[config.mk]
export PLATFORM = ihp-sg13g2
export DESIGN_NAME = nibble_packer_flat
export DESIGN_NICKNAME = d
export VERILOG_FILES = /design/src/rtl/nibble_packer_if.sv /design/src/rtl/nibble_packer.sv /design/src/flat_wrapper.sv
export SDC_FILE = /design/constraint.sdc
export NUM_CORES = 1
export LEC_CHECK = 0
export ABC_CLOCK_PERIOD_IN_PS = 1850
export BUFFER_PORTS_ARGS = -buffer_cell sg13g2_buf_4
export CAP_MARGIN = 40
export CELL_PAD_IN_SITES_DETAIL_PLACEMENT = 1
export CELL_PAD_IN_SITES_GLOBAL_PLACEMENT = 1
export CORE_ASPECT_RATIO = 1.4
export CORE_UTILIZATION = 50
export CTS_CLUSTER_DIAMETER = 30
export DETAILED_ROUTE_END_ITERATION = 10
export PLACE_DENSITY = 0.94
export SLEW_MARGIN = 20
export SYNTH_ARGS = -nofsm -noshare
export SYNTH_HDL_FRONTEND = slang
export SYNTH_SLANG_ARGS = --single-unit
[constraint.sdc]
create_clock -name clk -period 1.85 [get_ports clk]
set_clock_uncertainty 0.15 [all_clocks]
set_input_delay 0.185 -clock clk [delete_from_list [all_inputs] [get_ports clk]]
set_output_delay 0.185 -clock clk [all_outputs]
set_load 0.05 [all_outputs]
[src/rtl/nibble_packer_if.sv]
// rtl/nibble_packer_if.sv - nibble stream in, packed 24-bit word and status out
interface nibble_packer_if;
    logic [3:0]  in;
    logic        in_valid;
    logic        sof;
    logic [23:0] out;
    logic        out_valid;
    logic [2:0]  count;
    logic        drop;

    // Producer side: drives nibbles, observes packed words and status
    modport master (
        output in, in_valid, sof,
        input  out, out_valid, count, drop
    );

    // Packer side
    modport slave (
        input  in, in_valid, sof,
        output out, out_valid, count, drop
    );
endinterface

[src/rtl/nibble_packer.sv]
// rtl/nibble_packer.sv - packs six MSB-first nibbles into a 24-bit word; optional idle timeout via NIBBLE_PACKER_TIMEOUT_EN
module nibble_packer #(
    parameter int unsigned TIMEOUT = 15
) (
    input  logic             clk,
    input  logic             reset,
    nibble_packer_if.slave   bus
);

    typedef enum logic {
        IDLE = 1'b0,
        FILL = 1'b1
    } state_t;

    state_t      state_q;
    // Holds up to five accepted nibbles; the sixth goes straight into out.
    logic [19:0] sr_q;
    logic [2:0]  count_q;
    logic [23:0] out_q;
    logic        out_valid_q;
    logic        drop_q;

    // Next shift-register value and completed word for an accepted nibble
    logic [19:0] sr_shift_d;
    logic [23:0] word_d;

`ifdef NIBBLE_PACKER_TIMEOUT_EN
    localparam int unsigned IDLE_W = (TIMEOUT < 2) ? 1 : $clog2(TIMEOUT + 1);
    logic [IDLE_W-1:0] idle_q;
`endif

    // Combinational shift/concat of the incoming nibble onto held state
    always_comb begin
        sr_shift_d = {sr_q[15:0], bus.in};
        word_d     = {sr_q, bus.in};
    end

    // Packer FSM with registered outputs; reset wins over every other event
    always_ff @(posedge clk) begin
        if (reset) begin
            state_q     <= IDLE;
            sr_q        <= '0;
            count_q     <= '0;
            out_q       <= '0;
            out_valid_q <= 1'b0;
            drop_q      <= 1'b0;
`ifdef NIBBLE_PACKER_TIMEOUT_EN
            idle_q      <= '0;
`endif
        end else begin
            out_valid_q <= 1'b0;
            drop_q      <= 1'b0;
            case (state_q)
                IDLE: begin
                    // Only a start-of-word nibble opens a word; stray nibbles are ignored
                    if (bus.in_valid && bus.sof) begin
                        sr_q    <= {16'b0, bus.in};
                        count_q <= 3'd1;
                        state_q <= FILL;
`ifdef NIBBLE_PACKER_TIMEOUT_EN
                        idle_q  <= '0;
`endif
                    end
                end
                FILL: begin
                    if (bus.in_valid) begin
`ifdef NIBBLE_PACKER_TIMEOUT_EN
                        idle_q <= '0;
`endif
                        if (bus.sof) begin
                            // New word arrives mid-fill: abandon the partial one
                            drop_q  <= 1'b1;
                            sr_q    <= {16'b0, bus.in};
                            count_q <= 3'd1;
                        end else if (count_q == 3'd5) begin
                            out_q       <= word_d;
                            out_valid_q <= 1'b1;
                            sr_q        <= '0;
                            count_q     <= 3'd0;
                            state_q     <= IDLE;
                        end else begin
                            sr_q    <= sr_shift_d;
                            count_q <= count_q + 3'd1;
                        end
                    end else begin
`ifdef NIBBLE_PACKER_TIMEOUT_EN
                        // The edge ending the TIMEOUT-th idle cycle discards the partial word
                        if (idle_q == IDLE_W'(TIMEOUT - 1)) begin
                            drop_q  <= 1'b1;
                            count_q <= 3'd0;
                            idle_q  <= '0;
                            state_q <= IDLE;
                        end else begin
                            idle_q <= idle_q + 1'b1;
                        end
`endif
                    end
                end
                default: state_q <= IDLE;
            endcase
        end
    end

    assign bus.out       = out_q;
    assign bus.out_valid = out_valid_q;
    assign bus.count     = count_q;
    assign bus.drop      = drop_q;

endmodule

[src/flat_wrapper.sv]
// flat-port wrapper written by rule: the top's interface ports become plain ports
module nibble_packer_flat 
#(
    parameter int unsigned TIMEOUT = 15
)
  (clk, reset, bus_in, bus_in_valid, bus_sof, bus_out, bus_out_valid, bus_count, bus_drop);
  nibble_packer_if bus_i ();
  input  logic clk;
  input  logic reset;
  input wire logic [$bits(bus_i.in)-1:0] bus_in;
  input wire logic [$bits(bus_i.in_valid)-1:0] bus_in_valid;
  input wire logic [$bits(bus_i.sof)-1:0] bus_sof;
  output wire logic [$bits(bus_i.out)-1:0] bus_out;
  output wire logic [$bits(bus_i.out_valid)-1:0] bus_out_valid;
  output wire logic [$bits(bus_i.count)-1:0] bus_count;
  output wire logic [$bits(bus_i.drop)-1:0] bus_drop;
  assign bus_i.in = bus_in;
  assign bus_i.in_valid = bus_in_valid;
  assign bus_i.sof = bus_sof;
  assign bus_out = bus_i.out;
  assign bus_out_valid = bus_i.out_valid;
  assign bus_count = bus_i.count;
  assign bus_drop = bus_i.drop;
  nibble_packer #(.TIMEOUT(TIMEOUT)) u_core (.clk(clk), .reset(reset), .bus(bus_i));
endmodule
==> metrics, run 1 <==
Rel. slew slack roughly 86%; Final ANT Viol Nets 0; Metal4 wire length 13 µm; CP endpoint u_core.bus.out[17]; Synth cell types 24; top cell type's share of synthesized area between 50 and 60%; Syn Area/Cell just under 20 µm²; CTS tree built; Worst Tran Pin Value between 0.3 and 0.4 ns; crit path time final between 1 and 1.5 ns; most frequent cell after synthesis dfrbpq_1; TritonCTS buffer count 9; first-pass GRT wire length roughly 12 mm; CTS Root Cell buf_4; Static Leak about 180 nW; CP Class in -> reg; Final GP Congestion approximately 0.51; R2R Path End u_core.bus.out[17]; Reg clk slew, reported paths approximately 0.05 ns; # Taps 0; post-route core utilization between 60% and 70%; pre-CTS setup slack between 0.4 and 0.5 ns; Post-route DRC 0; antenna violations before repair 0; total grt overflow 0; hpwl dp around 5.8 mm; ANT cells 0; Max Fclk roughly 670 MHz; maxcap violations 0; Routed WL 7.26 mm; Clock Latency Late Sink around 0.23 ns; largest net degree at the start of global routing 9; CTS Sinks 50; Metal2 Wirelength ~4.5 mm; Hold Violations, Final 0; r2r startpoint u_core.state_q; drt via density about 5.2; cells after synthesis 222; R2R cell count 4; post_cts resized 0; number of global-route vias before repair 1867; Data arrival, critical path about 1.5 ns; Worst Path Required ~1.8 ns; DIE AREA approximately 16000 µm²; Max VDD drop 4.36 mV; Row Count 28; status complete, no violations; core box area 8230 µm²; Slew Viols, Final 0; max-fanout violation count 0; Post CTS Setup Buffer Count 0; synthesis warning total 1; synthesis-to-finish area growth 23.3%; endpoints failing setup 0; die width around 110 µm; RSZ-0062 raised after global routing false; register bit total from synthesis 50; Power Density 376 nW/µm²; Crit. End Element flip-flop; post-synthesis sequential area ratio 57.3%; die height ~140 µm; H-tree depth 3; Max FO, Critical Path 8; gr usage total 6.73%; initial DRC count between 70 and 80; most frequent cells after synthesis dfrbpq_1, nor2b_1, nand2_1; Starting Density 52.0%; cell type with the largest total area after synthesis dfrbpq_1; IO Pins 37; DR WL/cell 22.2 µm; Hold Slack approximately 0.081 ns; top_reg_cell synth dfrbpq_1; cell area after synthesis between 4000 and 5000 µm²; Via Count between 1500 and 2000; Sequential Area approximately 2400 µm²; multi-input logic area about 1600 µm²; Metal3 routed WL around 2.8 mm; Setup WS post-layout approximately 0.36 ns; hold buffers post-CTS 2; I/O Buffers 36; ratio of cells with drive above 1 in the final layout 16.5%; setup tns final 0 ns; Synth area leaders dfrbpq_1, nor2b_1, mux2_1, nand2_1, o21ai_1; DRT Pass-1 Iters 4; Critical Path Source bus_in_valid; Tcrit/Tclk final between 80% and 90%; Longest Clk Path Bufs 2; worst hold path type in -> reg; crit start category primary input; Layout fillers 541; worst reg-to-reg setup slack 0.48 ns; nets@finish 331
[area by class of cell]
cell class	count	share of cell area (%)
sequential	50	46.5
multi-input combinational	153	30.1
timing repair buffer	57	13.2
tie	50	6.88
clock buffer	9	2.48
clock inverter	6	0.619
inverter	2	0.206
[state kept, by name, summed over array words and instances (netlist names)]
register / cells
u_core.bus.out: 24
u_core.bus.out_valid: 1
u_core.bus.drop: 1
u_core.state_q: 1
u_core.sr_q: 20
u_core.bus.count: 3
[worst min path at each step]
stage	end	start	depth (start not counted)	slack, ns
after floorplan	u_core.sr_q[10]	u_core.sr_q[6]	2	0.12
after global placement	u_core.sr_q[9]	u_core.sr_q[5]	2	0.13
after detailed placement	u_core.sr_q[16]	u_core.sr_q[12]	2	0.14
after CTS	u_core.sr_q[0]	bus_in[0]	4	0.07
after global routing	u_core.sr_q[0]	bus_in[0]	4	0.07
final	u_core.sr_q[0]	bus_in[0]	4	0.08
[stage by stage]
step / power (mW) / cells / instance area, µm²
floorplan: 1.54 / 271 / 4630
global placement: 1.57 / 310 / 5080
detailed placement: 1.57 / 310 / 5080
CTS: 1.99 / 327 / 5270
global route: 2.05 / 327 / 5270
finish: 1.98 / 327 / 5270
[worst max-delay path, cell delays in order]
cell and delay, ns:
dlygate4sd3_1 0.35, buf_4 0.11, nand3b_1 0.14, or2_1 0.26, buf_1 0.23, mux2_2 0.19
[power breakdown]
group	internal, mW	switching, mW	total, mW
Clock	0.189	0.235	0.424
Combinational	0.0278	0.0543	0.0821
Sequential	1.47	0.00638	1.48
[logic make-up (layout without fill, tap and decap cells)]
| family | Yosys count | count (layout) | synth area share (%) |
|---|---|---|---|
| buf+inv | 18 | 74 | 5.39 |
| compound gates | 29 | 29 | 6.32 |
| mux | 24 | 24 | 10.4 |
| simple gates | 100 | 100 | 20.4 |
| flops | 50 | 50 | 57.3 |
| other cells | 1 | 50 | 0.170 |
[placed cells by master (no fill, tap or decap)]
cell type	n
and3_1	1
mux2_2	6
buf_2	2
buf_4	45
inv_1	8
nor2b_1	49
and2_1	1
tiehi	50
nand3b_1	2
a22oi_1	4
buf_1	17
or2_1	1
or4_1	2
nand2_1	37
nand4_1	4
dlygate4sd3_1	2
nand2b_2	1
mux2_1	18
nor2_1	1
o21ai_1	21
nand2b_1	1
dfrbpq_1	50
a21oi_1	4
[per-layer routing]
layer   global-route usage (%)  part of all wire [%]  vias up
Metal5                       0                     0        -
Metal4                       0                  0.18        0
Metal3                    9.67                    38       10
Metal2                    18.0                    62      745
Metal1                       -                     -      933
(Power assumes the default switching activity.)
==> run 2: changes to the inputs <==
ABC_CLOCK_PERIOD_IN_PS = 1500   (was 1850)
CORE_UTILIZATION = 46   (was 50)
PLACE_DENSITY = 0.88   (was 0.94)
clock period = 1.5 ns   (was 1.85 ns; I/O delays follow)
==> run 2 against run 1 <==
Compared with the run above:
- total power is 24% higher
- sequential share of layout area is 0.27 points lower
- first-iteration DRC count is 2.8% lower
- non-clock buffer count is 6 higher
- largest power group unchanged
==> metrics, run 2 (synthesized netlist as in run 1, its figures left out) <==
ANT cells 0 (unchanged); largest net degree at the start of global routing 9 (unchanged); Metal2 Wirelength 4.45 mm (-0.58%); r2r startpoint u_core.bus.count[2]; Hold EP u_core.bus.count[1]; Worst Tran Pin Value 0.208 ns (-0.130 ns); fin cells 333 (+1.8%); Tcrit/Tclk final 94.5%; Longest Clk Path Bufs 2 (unchanged); total grt overflow 0 (unchanged); Reg power frac 74.2% (-0.3 points); DRT Pass-1 Iters 4 (unchanged); IO Pins 37 (unchanged); CP Class in -> reg; Routed WL 7.24 mm (-0.22%); number of global-route vias before repair 1765 (-5.5%); Power Density 462 nW/µm² (+23%); Hold Slack 0.0573 ns (-0.0242 ns); hold path start reset; setup tns final 0 ns (unchanged); Metal4 wire length 103 µm (+690%); Row Count 29 (+3.6%); multi-input logic area 1590 µm² (unchanged); ratio of cells with drive above 1 in the final layout 15.6% (-0.90 points); Hold Violations, Final 0 (unchanged); Crit. End Element flip-flop; Area after DPL 5100 µm² (+0.50%); Metal3 routed WL 2.69 mm (-2.9%); nets@finish 337 (+1.8%); RSZ-0062 raised after global routing false; Max Fclk about 700 MHz; most frequent cells in the layout dfrbpq_1, tiehi, nor2b_1, buf_4, nand2_1; Data arrival, critical path 1.39 ns (-0.07 ns); drt via density 5.04 (-2.3%); Max VDD drop 3.05 mV (-30%); Max FO, Critical Path 8 (unchanged); Final ANT Viol Nets 0 (unchanged); CP max stage delay 0.35 ns (about the same); status complete, no violations; post-route core utilization 59.6% (-4.4 points); max-fanout violation count 0 (unchanged); hpwl dp 5.73 mm (-0.85%); CTS Root Cell buf_4; Worst Path Required 1.47 ns (-0.35 ns); Final GP Congestion 0.486 (-4.1%); R2R Path End u_core.bus.out[17]; DIE AREA 17400 µm² (+6.3%); crit start category primary input; Comb pwr share 4.2% (about the same); initial DRC count 69 (-2.8%); Post-route DRC 0 (unchanged); Starting Density 48.1% (-3.9 points); I/O Buffers 36 (unchanged); first-pass GRT wire length 11.4 mm (-4.7%); DR WL/cell 21.7 µm (-2.0%); number of stages on the worst setup path 6 (unchanged); Power Internal 2.08 mW (+23%); synthesis-to-finish area growth 24.0%; hold path cells 3 (-1); Slew Viols, Final 0 (unchanged); slowest CP cell dlygate4sd3_1; total net switching power 370 µW (+25%); post-route cell area 5300 µm² (+0.58%); DP Cell Count 314 (+1.3%); crit-path cells dlygate4sd3_1 > buf_4 > nand3b_1 > or2_1 > buf_1 > mux2_2; clock share of power 21.6% (+0.2 points); maxcap violations 0 (unchanged); gr usage total 6.14% (-0.59 points); endpoints failing setup 0 (unchanged); worst reg-to-reg setup slack 0.10 ns (-0.38 ns); Clock Latency Late Sink 0.23 ns (about the same); worst hold path type in -> reg; Sequential Area 2450 µm² (unchanged); CP top delay family buffers and inverters; Reg clk slew, reported paths 0.05 ns (about the same); die width 116 µm (+2.9%); max FFs per register 24 (unchanged); Rel. slew slack 91.7% (+5.2 points); CP Buf/Inv Count 3 (unchanged); antenna violations before repair 0 (unchanged); H-tree depth 3 (unchanged); CTS Sinks 50 (unchanged); CTS tree built; TritonCTS buffer count 9 (unchanged); R2R cell count 4 (unchanged); Via Count 1679 (-0.53%); core box area 8890 µm² (+8.0%); # Taps 0 (unchanged); Sw Ratio 15.1% (+0.20 points); crit path time final about 1.4 ns; max layer used Metal4; Layout fillers 591 (+9.2%); die height 149 µm (+3.2%); Static Leak 219 nW (+22%)
[run 2: cell count changes in the layout (fill, tap and decap cells not counted)]
cell / change
buf_1: +9
buf_2: -2
dlygate4sd3_1: -1
[run 2: per-stage QoR]
| step | setup slack, ns | power [mW] |
|---|---|---|
| floorplan | 0.243 | 1.90 |
| global placement | 0.141 | 1.94 |
| detailed placement | 0.0796 | 1.94 |
| CTS | 0.0617 | 2.47 |
| global route | 0.00665 | 2.53 |
| finish | 0.0825 | 2.45 |
[run 2: tightest hold or removal path: stages]
cell and delay (ns):
buf_4 0.07, buf_1 0.13, a21oi_1 0.05
[run 2: power groups by stage]
stage,Clock (mW),Sequential [mW],Combinational [mW]
2_1_floorplan,0,1.85,0.0566
5_1_grt,0.603,1.82,0.115
6_report,0.529,1.82,0.102
4_1_cts,0.549,1.82,0.100
3_3_place_gp,0,1.84,0.0969
3_5_place_dp,0,1.84,0.0975
[run 2: repair_timing]
item	in CTS	in global routing
hold buffers	1	0
gates resized for setup	0	0
endpoints found under the hold margin	4	0
setup buffers	0	3
setup endpoints to repair	0	20
[run 2: worst max path at each step]
stage	from	end
final	bus_in_valid	u_core.bus.out[17]
after global routing	u_core.bus.count[2]	u_core.bus.out[16]
after CTS	u_core.bus.count[2]	u_core.bus.out[20]
after detailed placement	u_core.bus.count[0]	u_core.bus.out[20]
after floorplan	u_core.bus.count[0]	u_core.bus.out[0]
after global placement	u_core.bus.count[0]	u_core.bus.out[20]
[run 2: per-layer routing]
| metal | global-route usage, % | up-vias |
|---|---|---|
| Metal4 | 0 | 0 |
| Metal1 | - | 942 |
| Metal3 | 7.70 | 15 |
| Metal2 | 18.5 | 722 |
| Metal5 | 0 | - |
[run 2: layout make-up]
| type | instances | share of cell area [%] |
|---|---|---|
| Timing Repair Buffer | 63 | 13.7 |
| Inverter | 2 | 0.205 |
| Multi-Input combinational cell | 153 | 30.0 |
| Clock inverter | 6 | 0.616 |
| Tie cell | 50 | 6.84 |
| Clock buffer | 9 | 2.46 |
| Sequential cell | 50 | 46.2 |
==> run 3: changes to the inputs <==
PLACE_DENSITY = 0.89   (was 0.88)
==> run 3 against run 2 <==
Compared with the run above:
- cell area shrank 0.17%
- combinational power about the same
- highest routed layer unchanged
- largest power group unchanged
- global-route usage up 0.13 points
- critical endpoint is now u_core.bus.out[20]
- first-iteration DRC count up 8.7%
==> metrics, run 3 (synthesized netlist as in run 1, its figures left out) <==
crit path time final 1.38 ns (-0.0363 ns); Starting Density 48.1% (unchanged); crit-path cells dlygate4sd3_1 > buf_4 > nand3b_1 > or2_1 > buf_1 > mux2_2; number of global-route vias before repair 1793 (+1.6%); Data arrival, critical path 1.35 ns (-0.04 ns); multi-input logic area 1590 µm² (unchanged); worst hold path type in -> reg; total chip power 2.45 mW (-0.13%); R2R Path End u_core.bus.out[20]; crit start category primary input; setup tns final 0 ns (unchanged); Metal4 wire length 163 µm (+58%); Tcrit/Tclk final 92.1% (-2.4 points); Metal2 Wirelength 4.49 mm (+0.88%); Clock Latency Late Sink 0.23 ns (about the same); fin cells 330 (-0.90%); endpoints failing setup 0 (unchanged); Final GP Congestion 0.482 (-0.88%); max FFs per register 24 (unchanged); Area after DPL 5100 µm² (about the same); initial DRC count 75 (+8.7%); RSZ-0062 raised after global routing false; drt via density 5.08 (+0.79%); Final ANT Viol Nets 0 (unchanged); CP Class in -> reg; Worst Path Required 1.47 ns (about the same); Sequential Area 2450 µm² (unchanged); Post CTS Setup Buffer Count 0 (unchanged); H-tree depth 3 (unchanged); total grt overflow 0 (unchanged); maxcap violations 0 (unchanged); Max Fclk 724 MHz (+2.6%); CP max stage delay 0.35 ns (about the same); Layout fillers 593 (+0.34%); CTS Sinks 50 (unchanged); hpwl dp 5.89 mm (+2.9%); r2r startpoint u_core.state_q; DIE AREA 17400 µm² (unchanged); first-pass GRT wire length 11.8 mm (+3.2%); Rel. slew slack 87.7% (-4.0 points); Longest Clk Path Bufs 2 (unchanged); most frequent cells in the layout dfrbpq_1, tiehi, nor2b_1, buf_4, nand2_1; Static Leak 220 nW (+0.39%); Setup WS post-layout 0.119 ns (+0.0363 ns); CTS Root Cell buf_4; R2R cell count 4 (unchanged); DR WL/cell 22.3 µm (+2.6%); DRT Pass-1 Iters 4 (unchanged); Power Density 462 nW/µm² (about the same); core box area 8890 µm² (unchanged); CTS tree built; Max VDD drop 4.05 mV (+33%); slowest CP cell dlygate4sd3_1; nets@finish 334 (-0.89%); Crit. End Element flip-flop; # Taps 0 (unchanged); ANT cells 0 (unchanged); Post-route DRC 0 (unchanged); CP endpoint u_core.bus.out[20]; DP Cell Count 313 (-0.32%); Reg clk slew, reported paths 0.05 ns (about the same); gr usage total 6.27% (+0.13 points); Metal3 routed WL 2.71 mm (+0.71%); ratio of cells with drive above 1 in the final layout 16.4% (+0.75 points); Slew Viols, Final 0 (unchanged); Via Count 1677 (-0.12%); antenna violations before repair 0 (unchanged); Hold Slack 0.0531 ns (-0.00421 ns); worst reg-to-reg setup slack 0.21 ns (+0.11 ns); max-fanout violation count 0 (unchanged); die height 149 µm (unchanged); Hold Violations, Final 0 (unchanged); die width 116 µm (unchanged); TritonCTS buffer count 9 (unchanged); synthesis-to-finish area growth 23.8%; I/O Buffers 36 (unchanged); Routed WL 7.36 mm (+1.6%); Critical Path Source bus_in_valid; post-route cell area 5290 µm² (-0.17%); post-route core utilization 59.5% (-0.10 points); largest net degree at the start of global routing 9 (unchanged); status complete, no violations; hold path cells 4 (+1); Worst Tran Pin Value 0.309 ns (+0.101 ns); Max FO, Critical Path 8 (unchanged); Row Count 29 (unchanged); IO Pins 37 (unchanged); pre-CTS setup slack 0.216 ns (+0.136 ns)
## run 3: power by group
group | switching, mW | internal (mW) | total [mW]
logic | 0.0668 | 0.0349 | 0.102
registers | 0.00751 | 1.81 | 1.82
clock network | 0.292 | 0.233 | 0.525
## run 3: worst min path at each step
stage	to	start	slack, ns
floorplan	u_core.sr_q[0]	bus_in_valid	0.1
finish	u_core.sr_q[0]	bus_in[0]	0.05
CTS	u_core.sr_q[0]	bus_in[0]	0.04
global placement	u_core.sr_q[11]	u_core.sr_q[7]	0.12
detailed placement	u_core.sr_q[8]	u_core.sr_q[4]	0.14
global route	u_core.sr_q[0]	bus_in[0]	0.04
## run 3: worst max-delay path, delay by kind of cell
family | cells | cell delay, ns
simple gates | 2 | 0.37
mux | 1 | 0.17
buf+inv | 3 | 0.66
## run 3: what timing repair did
| item | in CTS | in global routing |
|---|---|---|
| endpoints found under the hold margin | 6 | 0 |
| resized for setup | 0 | 0 |
| hold buffers | 2 | 0 |
## run 3: final cells by class
| type | instances | share of cell area, % |
|---|---|---|
| Clock inverter | 6 | 0.617 |
| Inverter | 2 | 0.206 |
| Tie cell | 50 | 6.85 |
| Sequential cell | 50 | 46.3 |
| Clock buffer | 9 | 2.47 |
| Timing Repair Buffer | 60 | 13.6 |
| Multi-Input combinational cell | 153 | 30.0 |
## run 3: metal layers
layer	up-vias	share of wire (%)	track usage, %
Metal3	19	37	8.01
Metal5	-	0	0
Metal2	716	61	18.7
Metal4	0	2.2	0
Metal1	942	-	-
